**config.mk**
```make
export PLATFORM = ihp-sg13g2
export DESIGN_NAME = fetch_prefetch_unit
export DESIGN_NICKNAME = d
export VERILOG_FILES = /design/src/rtl/fetch_prefetch_unit.sv
export SDC_FILE = /design/constraint.sdc
export NUM_CORES = 1
export LEC_CHECK = 0
export BUFFER_PORTS_ARGS = -buffer_cell sg13g2_buf_2
export CORE_ASPECT_RATIO = 1.2
export CORE_MARGIN = 35
export CORE_UTILIZATION = 40
export CTS_CLUSTER_DIAMETER = 100
export DETAILED_ROUTE_END_ITERATION = 12
export PLACE_DENSITY = 0.58
export SYNTH_ARGS = -nofsm -noshare
export SYNTH_HDL_FRONTEND = slang
export SYNTH_SLANG_ARGS = --single-unit
```
**constraint.sdc**
```tcl
create_clock -name clock -period 5.3 [get_ports clock]
set_clock_uncertainty 0.15 [all_clocks]
set_input_delay 1.06 -clock clock [delete_from_list [all_inputs] [get_ports clock]]
set_output_delay 1.06 -clock clock [all_outputs]
set_load 0.05 [all_outputs]
```
**src/rtl/fetch_prefetch_unit.sv**
```systemverilog
// Fetch stage: issues sequential word fetches to a variable-latency instruction memory,
// buffers PC-tagged responses in an in-order queue and flushes on execute redirects.
module fetch_prefetch_unit #(
  parameter logic [31:0] RESET_PC        = 32'h0000_0000,
  parameter int          QUEUE_DEPTH     = 4,
  parameter int          MAX_OUTSTANDING = 4
) (
  input  logic        clock,
  input  logic        reset,
  input  logic        redirect_valid,
  input  logic [31:0] redirect_pc,
  output logic        imem_req_valid,
  input  logic        imem_req_ready,
  output logic [31:0] imem_req_addr,
  input  logic        imem_rsp_valid,
  input  logic [31:0] imem_rsp_data,
  output logic        f_valid,
  input  logic        f_ready,
  output logic [31:0] f_pc,
  output logic [31:0] f_instruction,
  output logic        misaligned_redirect
);

  localparam int PTR_W = (QUEUE_DEPTH > 1) ? $clog2(QUEUE_DEPTH) : 1;
  localparam int CNT_W = $clog2(QUEUE_DEPTH + 1);
  localparam int OUT_W = $clog2(MAX_OUTSTANDING + 1);

  logic [31:0]      fetch_pc;
  logic [31:0]      rsp_pc;
  logic [PTR_W-1:0] rd_ptr;
  logic [PTR_W-1:0] wr_ptr;
  logic [CNT_W-1:0] count;
  logic [OUT_W-1:0] outstanding;
  logic [OUT_W-1:0] drop_cnt;
  logic             misaligned_q;

  logic [31:0] q_pc    [QUEUE_DEPTH];
  logic [31:0] q_instr [QUEUE_DEPTH];

  logic [31:0] committed_slots;
  logic        req_fire;
  logic        rsp_fire;
  logic        rsp_drop;
  logic        push;
  logic        pop;

  // Handshakes: a transfer happens on a clock edge where valid && ready are both high;
  // a request holds valid and address stable until accepted (unless redirect/reset intervenes).
  // Queue slots already claimed: stored entries plus responses that will be kept.
  always_comb begin
    committed_slots = 32'(count) + 32'(outstanding) - 32'(drop_cnt);
  end

  assign imem_req_valid = !reset && !redirect_valid
                        && (32'(outstanding) < 32'(MAX_OUTSTANDING))
                        && (committed_slots < 32'(QUEUE_DEPTH));
  assign imem_req_addr  = fetch_pc;

  assign req_fire = imem_req_valid && imem_req_ready;
  assign rsp_fire = imem_rsp_valid && (outstanding != '0);
  assign rsp_drop = (drop_cnt != '0);
  assign push     = !reset && !redirect_valid && rsp_fire && !rsp_drop;

  assign f_valid             = (count != '0) && !redirect_valid;
  assign f_pc                = q_pc[rd_ptr];
  assign f_instruction       = q_instr[rd_ptr];
  assign pop                 = f_valid && f_ready;
  assign misaligned_redirect = misaligned_q;

  always_ff @(posedge clock) begin
    if (reset) begin
      fetch_pc     <= RESET_PC;
      rsp_pc       <= RESET_PC;
      rd_ptr       <= '0;
      wr_ptr       <= '0;
      count        <= '0;
      outstanding  <= '0;
      drop_cnt     <= '0;
      misaligned_q <= 1'b0;
    end else if (redirect_valid) begin
      // Every request still in flight (minus one answered now) returns stale data.
      fetch_pc    <= {redirect_pc[31:2], 2'b00};
      rsp_pc      <= {redirect_pc[31:2], 2'b00};
      rd_ptr      <= '0;
      wr_ptr      <= '0;
      count       <= '0;
      outstanding <= outstanding - OUT_W'(rsp_fire);
      drop_cnt    <= outstanding - OUT_W'(rsp_fire);
      if (redirect_pc[1:0] != 2'b00) misaligned_q <= 1'b1;
    end else begin
      if (req_fire) fetch_pc <= fetch_pc + 32'd4;
      outstanding <= outstanding + OUT_W'(req_fire) - OUT_W'(rsp_fire);
      if (rsp_fire && rsp_drop) drop_cnt <= drop_cnt - OUT_W'(1);
      if (push) begin
        wr_ptr <= wr_ptr + PTR_W'(1);
        rsp_pc <= rsp_pc + 32'd4;
      end
      if (pop) rd_ptr <= rd_ptr + PTR_W'(1);
      count <= count + CNT_W'(push) - CNT_W'(pop);
    end
  end

  always_ff @(posedge clock) begin
    if (push) begin
      q_pc[wr_ptr]    <= rsp_pc;
      q_instr[wr_ptr] <= imem_rsp_data;
    end
  end

endmodule

```
==> flow_metrics.tcl, run 1 <==
set metrics [dict create \
    rsz0062_at_grt "no" \
    cts_made_buffers 50 \
    routedWlPerCell_um 31.19 \
    ys_ff_latch 324 \
    critPathKind "flip-flop to output pin" \
    p_leak_nw 2418 \
    worst_ep_arrival_time_ns 2.10 \
    die_y_um 362.6 \
    fmax_ghz 0.3019 \
    chipWidth_um 313.8 \
    htree_levels 3 \
    clk_pin_slew_ns 0.02 \
    grt_pass1_wl_um 85030 \
    maxCapViolations 0 \
    dp_hpwl_um 43500 \
    cts_resized 0 \
    p_int_mw 5.564 \
    wl_metal3_um 28880 \
    worstMarginPinSlew_ns 0.5488 \
    ys_seq_area_frac 0.5563 \
    fill_cells 3870 \
    drive_above_1_share 0.1327 \
    cts_setup_buffers 0 \
    core_mm2 0.06991 \
    peakVddDrop_mv 2.681 \
    worstPathMaxFanout 8 \
    drv_fanout 0 \
    yosys.area.top_type_share 0.5563 \
    diodes 0 \
    cts_max_path_buffers 3 \
    antenna_left 0 \
    fin_nets 1857 \
    finalCritPeriodShare 0.6250 \
    clk_latency_ns 0.28 \
    synthTopCellsByArea "dfrbpq_1 (56%), mux2_1 (15%), mux4_1 (8.3%)" \
    cp_data_required_time_ns 4.09 \
    layout-area-overhead-vs-synth_pct 21.23 \
    syn_avg_cell_area_um2 22.65 \
    drt-metal2-wl_um 26310 \
    vias_per_cell 5.849 \
    row_count 76 \
    track_usage 0.06371 \
    swShare 0.2075 \
    cts-root-buf "buf_16" \
    slew_violations 0 \
    status "finished, final reports clean" \
    ys_warn_count 1 \
    wl_um 55930 \
    fin_hold_ws_ns 0.1299 \
    power_frac_comb 0.140 \
    port_buffers 164 \
    ios 169 \
    utilization 0.4948 \
    max_slew_margin 0.7811 \
    fin_area_mm2 0.03459 \
    clock-sinks 324 \
    grt_max_degree 9 \
    ctsHoldBuffers 0 \
    synth_area_leader_cell "dfrbpq_1" \
    pwr-share-seq 0.528 \
    hold_path_class "flip-flop to flip-flop" \
    maxUsedRoutingLayer "Metal5" \
    crit_path_end_kind "output pin" \
    cellPowerDensity_mw_per_mm2 203.1 \
    vias 10490 \
    antenna_found_initial 0 \
    power_mw 7.024 \
    worst_setup_path_start_kind "flip-flop" \
    synthDistinctLibCells 36 \
    taps 0 \
    p_clk_frac 0.332 \
    fin_crit_ns 3.312 \
    grt_overflow 0 \
    tns_ns 0 \
    dr_wl_metal4_um 737 \
    grt_pass1_vias 11550 \
    synth_area_mm2 0.02853 \
    drc 0 \
    initial_core_util 0.4081 \
    p_sw_mw 1.458 \
    die_area_mm2 0.1138 \
    cts_tree "done" \
    gp_congestion 0.5325 \
    syn_inst 1260 \
    setup-violations-final 0 \
    ys.flop_type "dfrbpq_1" \
    first_iter_violations 379 \
    postPlaceCellArea_mm2 0.03200 \
    hold_viol_final 0 \
    drtPass1Iterations 4 \
]
[placed cells by master (no fill, tap or decap), types with 2 or more instances in the layout]
| cell | n |
|---|---|
| mux4_1 | 62 |
| nor4_1 | 2 |
| tielo | 4 |
| xnor2_1 | 18 |
| nand4_1 | 8 |
| nor2_1 | 53 |
| nand2b_1 | 2 |
| nor2_2 | 2 |
| inv_1 | 24 |
| o21ai_1 | 79 |
| nor4_2 | 9 |
| or2_1 | 8 |
| a21oi_1 | 67 |
| nor3_2 | 2 |
| mux2_1 | 236 |
| buf_2 | 165 |
| buf_16 | 57 |
| nor2b_1 | 25 |
| nand2_1 | 69 |
| nand3_1 | 13 |
| nor3_1 | 35 |
| buf_1 | 110 |
| dfrbpq_1 | 324 |
| tiehi | 324 |
| and3_1 | 8 |
| and2_1 | 25 |
| a22oi_1 | 33 |
| a221oi_1 | 13 |
| and4_1 | 9 |
[power by group through the flow]
stage               Combinational [mW]  Sequential (mW)  Clock [mW]
floorplan                        0.721             3.71           0
global route                      1.07             3.72        2.45
finish                           0.986             3.71        2.33
global placement                  1.00             3.73           0
detailed placement                1.00             3.73           0
CTS                               1.01             3.71        2.37
[layer usage]
layer   up-vias  track usage
Metal4        2    0.0001842
Metal3      148       0.1189
Metal1     5592            -
Metal2     4746       0.1368
Metal5        -            0
[Yosys cell counts (7+ instances only)]
cell type / number
nand2_1: 69
dfrbpq_1: 324
nor2b_1: 25
mux4_1: 62
mux2_1: 236
buf_1: 67
a21oi_1: 67
xnor2_1: 18
nand4_1: 8
and2_1: 25
and3_1: 8
o21ai_1: 79
or2_1: 8
buf_2: 38
nor2_1: 53
and4_1: 9
a22oi_1: 33
nand3_1: 13
buf_8: 7
buf_4: 14
nor3_1: 35
nor4_2: 9
inv_1: 24
a221oi_1: 13
[logic make-up after synthesis]
group                  Yosys count  share of synthesized area
buffers and inverters          150                    0.04661
AND/OR/NAND/NOR                273                    0.08750
multiplexers                   298                     0.2329
other                            2                  0.0005087
AO/OA/AOI/OAI                  194                    0.06654
flip-flops                     324                     0.5563
XOR/XNOR                        19                   0.009666
[flip-flops by register name, summed over array words and instances (netlist names), named ones only]
| name | count |
|---|---|
| count | 3 |
| outstanding | 3 |
| rd_ptr | 2 |
| rsp_pc | 30 |
| wr_ptr | 2 |
| imem_req_addr | 30 |
| q_pc | 120 |
| drop_cnt | 3 |
| q_instr | 128 |
| misaligned_redirect | 1 |
[through the flow]
stage	setup WS, ns	std cells
detailed placement	1.979	1735
floorplan	2.165	1586
global route	1.817	1793
finish	1.988	1793
global placement	1.993	1735
CTS	1.907	1793
[cell type report]
cell class / instances / area [µm²] / share of cell area
Clock inverter: 1 / 10.89 / 0.0003147
Sequential cell: 324 / 15870 / 0.4589
Timing Repair Buffer: 275 / 2295 / 0.06635
Clock buffer: 57 / 2586 / 0.07474
Multi-Input combinational cell: 784 / 11320 / 0.3271
Tie cell: 328 / 2380 / 0.06882
Inverter: 24 / 130.6 / 0.003777
[worst max-delay path, stage by stage (launching register included)]
cell	delay (ns)
dfrbpq_1	0.39
buf_2	0.29
buf_1	0.25
buf_1	0.41
mux4_1	0.33
buf_2	0.16
[path summary, 6_finish.rpt]
path / startpoint / end / slack [ns] / cells after the start
setup / recovery: flip-flop / f_instruction[22] / 1.99 / 5
hold / removal: q_pc[3][9]$_DFFE_PP_ / q_pc[3][9]$_DFFE_PP_ / 0.13 / 2
setup reg to reg: outstanding[1]$_SDFF_PP0_ / imem_req_addr[3]$_SDFFE_PP0P_ / 2.52 / 12
hold reg to reg: q_pc[3][9]$_DFFE_PP_ / q_pc[3][9]$_DFFE_PP_ / 0.13 / 2
(Power assumes the default switching activity.)
==> run 2, diff against run 1 <==
--- a/config.mk
+++ b/config.mk
@@ -11,7 +11,7 @@
 export CORE_UTILIZATION = 40
 export CTS_CLUSTER_DIAMETER = 100
 export DETAILED_ROUTE_END_ITERATION = 12
-export PLACE_DENSITY = 0.58
+export PLACE_DENSITY = 0.6
 export SYNTH_ARGS = -nofsm -noshare
 export SYNTH_HDL_FRONTEND = slang
 export SYNTH_SLANG_ARGS = --single-unit
==> constraint.sdc (replaced) <==
create_clock -name clock -period 3 [get_ports clock]
set_clock_uncertainty 0.15 [all_clocks]
set_input_delay 0.6 -clock clock [delete_from_list [all_inputs] [get_ports clock]]
set_output_delay 0.6 -clock clock [all_outputs]
set_load 0.05 [all_outputs]
==> run 2 against run 1 <==
  * Hold slack better by 0.0036 ns
  * Register-to-register slack worse by 1.9 ns
  * Total power increased by 78%
  * Sequential power rose by 77%
  * Largest power group unchanged
==> flow_metrics.tcl, run 2 (synthesis gave the netlist of run 1 again) <==
set metrics [dict create \
    tns_ns 0 \
    setup-violations-final 0 \
    r2r_setup_slack_ns 0.62 \
    drtPass1Iterations 4 \
    first_iter_violations 322 \
    clk_latency_ns 0.27 \
    clock-sinks 324 \
    ctsHoldBuffers 0 \
    fin_nets 1874 \
    grt_max_degree 9 \
    cts-root-buf "buf_16" \
    power_mw 12.48 \
    cp_top_family "compound AO/OA/AOI/OAI gates" \
    initial_core_util 0.4081 \
    chipWidth_um 313.8 \
    ios 169 \
    row_count 76 \
    slew_violations 0 \
    dp.cells 1751 \
    htree_levels 3 \
    max_flop_register "q_instr" \
    largest_reg_flops 128 \
    fmax_ghz 0.3980 \
    cts_tree "done" \
    hold_viol_final 0 \
    rsz0062_at_grt "no" \
    routedWlPerCell_um 31.27 \
    cts_max_path_buffers 3 \
    slowest_delay_ns 0.29 \
    reg_top3 "q_instr: 128 flops, q_pc: 120 flops" \
    cellPowerDensity_mw_per_mm2 357.8 \
    worstMarginPinSlew_ns 0.6937 \
    fin_hold_ws_ns 0.1335 \
    cts_resized 0 \
    fin_area_mm2 0.03488 \
    fin_cells 1812 \
    antenna_left 0 \
    vias 10490 \
    gp_congestion 0.5414 \
    core_mm2 0.06991 \
    diodes 0 \
    die_area_mm2 0.1138 \
    slowest_stage "a221oi_1" \
    worst_setup_path_start_kind "flip-flop" \
    final_cell_mix "dfrbpq_1 (324), tiehi (324), mux2_1 (236)" \
    taps 0 \
    track_usage 0.06428 \
    worst_ep_arrival_time_ns 1.76 \
    fin_crit_ns 2.513 \
    grt_pass1_vias 11520 \
    antenna_found_initial 0 \
    crit_buf_inv 1 \
    fill_cells 3866 \
    drc 0 \
    status "finished, final reports clean" \
    drv_fanout 0 \
    die_y_um 362.6 \
    hold_path_class "flip-flop to flip-flop" \
    p_leak_nw 2404 \
    cp_data_required_time_ns 2.25 \
    peakVddDrop_mv 8.815 \
    critPathKind "flip-flop to output pin" \
    maxCapViolations 0 \
    crit_chain "xnor2_1, xnor2_1, o21ai_1, a221oi_1, a221oi_1, nor2b_1, buf_2" \
    layout-area-overhead-vs-synth_pct 22.24 \
    max_slew_margin 0.7233 \
    port_buffers 164 \
    cts_setup_buffers 0 \
    postPlaceCellArea_mm2 0.03221 \
    clk_pin_slew_ns 0.02 \
    finalCritPeriodShare 0.8375 \
    crit_path_end_kind "output pin" \
    grt_pass1_wl_um 85650 \
    grt_overflow 0 \
    vias_per_cell 5.789 \
    dp_hpwl_um 44300 \
    drive_above_1_share 0.1440 \
    worstPathMaxFanout 8 \
    wl_um 56660 \
    cts_made_buffers 51 \
]
[run 2: worst reg2reg max path: stages, from the launching register on]
cell and delay [ns]:
dfrbpq_1 0.27, xnor2_1 0.14, xnor2_1 0.14, o21ai_1 0.25, a221oi_1 0.17, a221oi_1 0.29, buf_1 0.28, buf_1 0.26
nor3_1 0.11, mux2_1 0.14, a21oi_1 0.07
[run 2: final timing paths]
path,startpoint,endpoint,depth (start not counted)
worst max-delay path,outstanding[1]$_SDFF_PP0_,imem_req_valid,7
worst min-delay path,q_pc[2][10]$_DFFE_PP_,q_pc[2][10]$_DFFE_PP_,2
worst max register to register,outstanding[1]$_SDFF_PP0_,imem_req_addr[27]$_SDFFE_PP0P_,10
worst min register to register,q_pc[2][10]$_DFFE_PP_,q_pc[2][10]$_DFFE_PP_,2
[run 2: per-stage QoR]
stage,utilization,setup WS [ns]
floorplan,-,0.7854
global placement,0.4607,0.5214
detailed placement,0.4607,0.4670
CTS,0.4989,0.4605
global route,0.4989,0.2847
finish,0.4989,0.4875
[run 2: final cells by class]
cell class	count	area, µm²	share of cell area
Sequential cell	324	15870	0.4551
Multi-Input combinational cell	784	11320	0.3245
Clock buffer	59	2654	0.07611
Timing Repair Buffer	291	2511	0.07200
Tie cell	328	2380	0.06825
Inverter	24	130.6	0.003746
Clock inverter	2	12.70	0.0003641
[run 2: layer usage]
metal	part of all wire	global-route usage	routed length, µm
Metal5	0.00064	0	36
Metal4	0.011	0.0002947	632
Metal2	0.47	0.1387	26700
Metal3	0.52	0.1193	29290
[run 2: power breakdown]
part	internal, mW	switching, mW	total (mW)
clock	2.83	1.34	4.18
sequential	6.39	0.163	6.55
combinational	0.684	1.06	1.75
total	9.90	2.57	12.5
==> run 3, diff against run 2 <==
--- a/config.mk
+++ b/config.mk
@@ -11,7 +11,7 @@
 export CORE_UTILIZATION = 40
 export CTS_CLUSTER_DIAMETER = 100
 export DETAILED_ROUTE_END_ITERATION = 12
-export PLACE_DENSITY = 0.6
+export PLACE_DENSITY = 0.58
 export SYNTH_ARGS = -nofsm -noshare
 export SYNTH_HDL_FRONTEND = slang
 export SYNTH_SLANG_ARGS = --single-unit
==> constraint.sdc (replaced) <==
create_clock -name clock -period 2.5 [get_ports clock]
set_clock_uncertainty 0.15 [all_clocks]
set_input_delay 0.5 -clock clock [delete_from_list [all_inputs] [get_ports clock]]
set_output_delay 0.5 -clock clock [all_outputs]
set_load 0.05 [all_outputs]
==> run 3 against run 2 <==
  * Flip-flop and latch count unchanged
  * Final area increased by 0.25%
  * Non-clock buffer count increased by 14
  * Global-route usage about the same
  * Total power increased by 19%
  * Count of clock-buffer cells in the layout decreased by 2
  * Combinational power increased by 20%
  * Critical endpoint unchanged
  * Largest cell class unchanged
==> flow_metrics.tcl, run 3 (synthesis gave the netlist of run 1 again) <==
set metrics [dict create \
    status "finished, final reports clean" \
    vias_per_cell 5.804 \
    rsz0062_at_grt "no" \
    p_int_mw 11.81 \
    cts-root-buf "buf_16" \
    fin_crit_ns 2.251 \
    grt.busiest_layer "Metal2" \
    swShare 0.2070 \
    die_y_um 362.6 \
    hold_path_class "flip-flop to flip-flop" \
    dp_hpwl_um 43960 \
    pwr-share-seq 0.527 \
    fin_hold_ws_ns 0.1324 \
    grt_overflow 0 \
    worst_setup_path_start_kind "flip-flop" \
    critPathKind "flip-flop to output pin" \
    postPlaceCellArea_mm2 0.03235 \
    port_buffers 164 \
    dpl_worst_slack_ns 0.2030 \
    max_slew_margin 0.8535 \
    row_count 76 \
    first_iter_violations 407 \
    cp_data_required_time_ns 1.85 \
    min-delay-start "q_pc[1][17]$_DFFE_PP_" \
    track_usage 0.06389 \
    reg2regPathDepth 13 \
    worstPathMaxFanout 8 \
    p_leak_nw 2397 \
    grt_util_metal3 0.1176 \
    cellPowerDensity_mw_per_mm2 426.0 \
    vias 10580 \
    htree_levels 3 \
    gp_congestion 0.5330 \
    core_mm2 0.06991 \
    reg_top3 "q_instr: 128 flops, q_pc: 120 flops" \
    setup-violations-final 0 \
    cts_max_path_buffers 3 \
    antenna_left 0 \
    fin_cells 1823 \
    cts_tree "done" \
    slew_violations 0 \
    initial_core_util 0.4081 \
    drive_above_1_share 0.1487 \
    chipWidth_um 313.8 \
    hold_viol_final 0 \
    tns_ns 0 \
    power_mw 14.90 \
    routedWlPerCell_um 30.86 \
    finalCritPeriodShare 0.9003 \
    power_frac_comb 0.141 \
    drc 0 \
    clock-sinks 324 \
    metal4_usage 0 \
    maxCapViolations 0 \
    wl_um 56260 \
    drtPass1Iterations 4 \
    drv_fanout 0 \
    r2r-start "outstanding[1]$_SDFF_PP0_" \
    fin_ws_ns 0.2492 \
    hold_depth 2 \
    peakVddDrop_mv 5.448 \
    ios 169 \
    layout-area-overhead-vs-synth_pct 22.55 \
    final_cell_mix "dfrbpq_1 (324), tiehi (324), mux2_1 (236)" \
    clk_latency_ns 0.28 \
    grt_use_metal2 0.1394 \
    grt_max_degree 9 \
    grt_pass1_vias 11670 \
    taps 0 \
    worst_ep_arrival_time_ns 1.60 \
    ctsHoldBuffers 0 \
    max_flop_register "q_instr" \
    cp-startpoint "outstanding[1]$_SDFF_PP0_" \
    grt_pass1_wl_um 84840 \
    fill_cells 3847 \
    crit_path_end_kind "output pin" \
    dp.cells 1763 \
    worstMarginPinSlew_ns 0.3674 \
    die_area_mm2 0.1138 \
    fin_nets 1887 \
    p_clk_frac 0.332 \
    utilization 0.5002 \
    diodes 0 \
    largest_reg_flops 128 \
    fmax_ghz 0.4443 \
    fin_area_mm2 0.03497 \
    antenna_found_initial 0 \
    cts_made_buffers 50 \
    clk_pin_slew_ns 0.03 \
    p_sw_mw 3.084 \
]
-- run 3: cell count changes in the layout (fill, tap and decap cells not counted), sizes merged --
cell  delta
buf     +12
inv      -1
-- run 3: area by class of cell --
type	count	area, µm²	share of cell area
Multi-Input combinational cell	784	11320	0.3238
Clock inverter	1	10.89	0.0003113
Tie cell	328	2380	0.06808
Inverter	24	130.6	0.003736
Timing Repair Buffer	305	2664	0.07617
Sequential cell	324	15870	0.4539
Clock buffer	57	2586	0.07394
-- run 3: power by group through the flow --
| stage | Combinational [mW] | Clock (mW) | Sequential, mW |
|---|---|---|---|
| after detailed placement | 2.14 | 0 | 7.91 |
| after global placement | 2.14 | 0 | 7.90 |
| final | 2.10 | 4.94 | 7.85 |
| after floorplan | 1.53 | 0 | 7.87 |
| after global routing | 2.28 | 5.17 | 7.89 |
| after CTS | 2.15 | 4.99 | 7.85 |
-- run 3: worst paths after layout --
check,slack (ns),endpoint
setup / recovery,0.25,imem_req_valid
hold / removal,0.13,q_pc[1][17]$_DFFE_PP_
setup reg to reg,0.29,imem_req_addr[6]$_SDFFE_PP0P_
hold reg to reg,0.13,q_pc[1][17]$_DFFE_PP_
-- run 3: worst max-delay path, stage by stage (launching register included) --
cell      delay [ns]
dfrbpq_1        0.26
xnor2_1         0.13
xnor2_1         0.14
o21ai_1         0.14
buf_1           0.13
nand2_1         0.07
a221oi_1        0.22
nor2b_1         0.08
buf_2           0.15
-- run 3: per-layer routing --
metal | routed length (µm) | part of all wire
Metal2 | 27030 | 0.48
Metal3 | 28550 | 0.51
Metal4 | 679 | 0.012
Metal5 | 0 | 0
-- run 3: timing repair --
action | CTS | global route
hold endpoints to repair | 0 | 0
setup buffers | 0 | 2
gates resized for setup | 0 | 1
setup endpoints to repair | 0 | 7
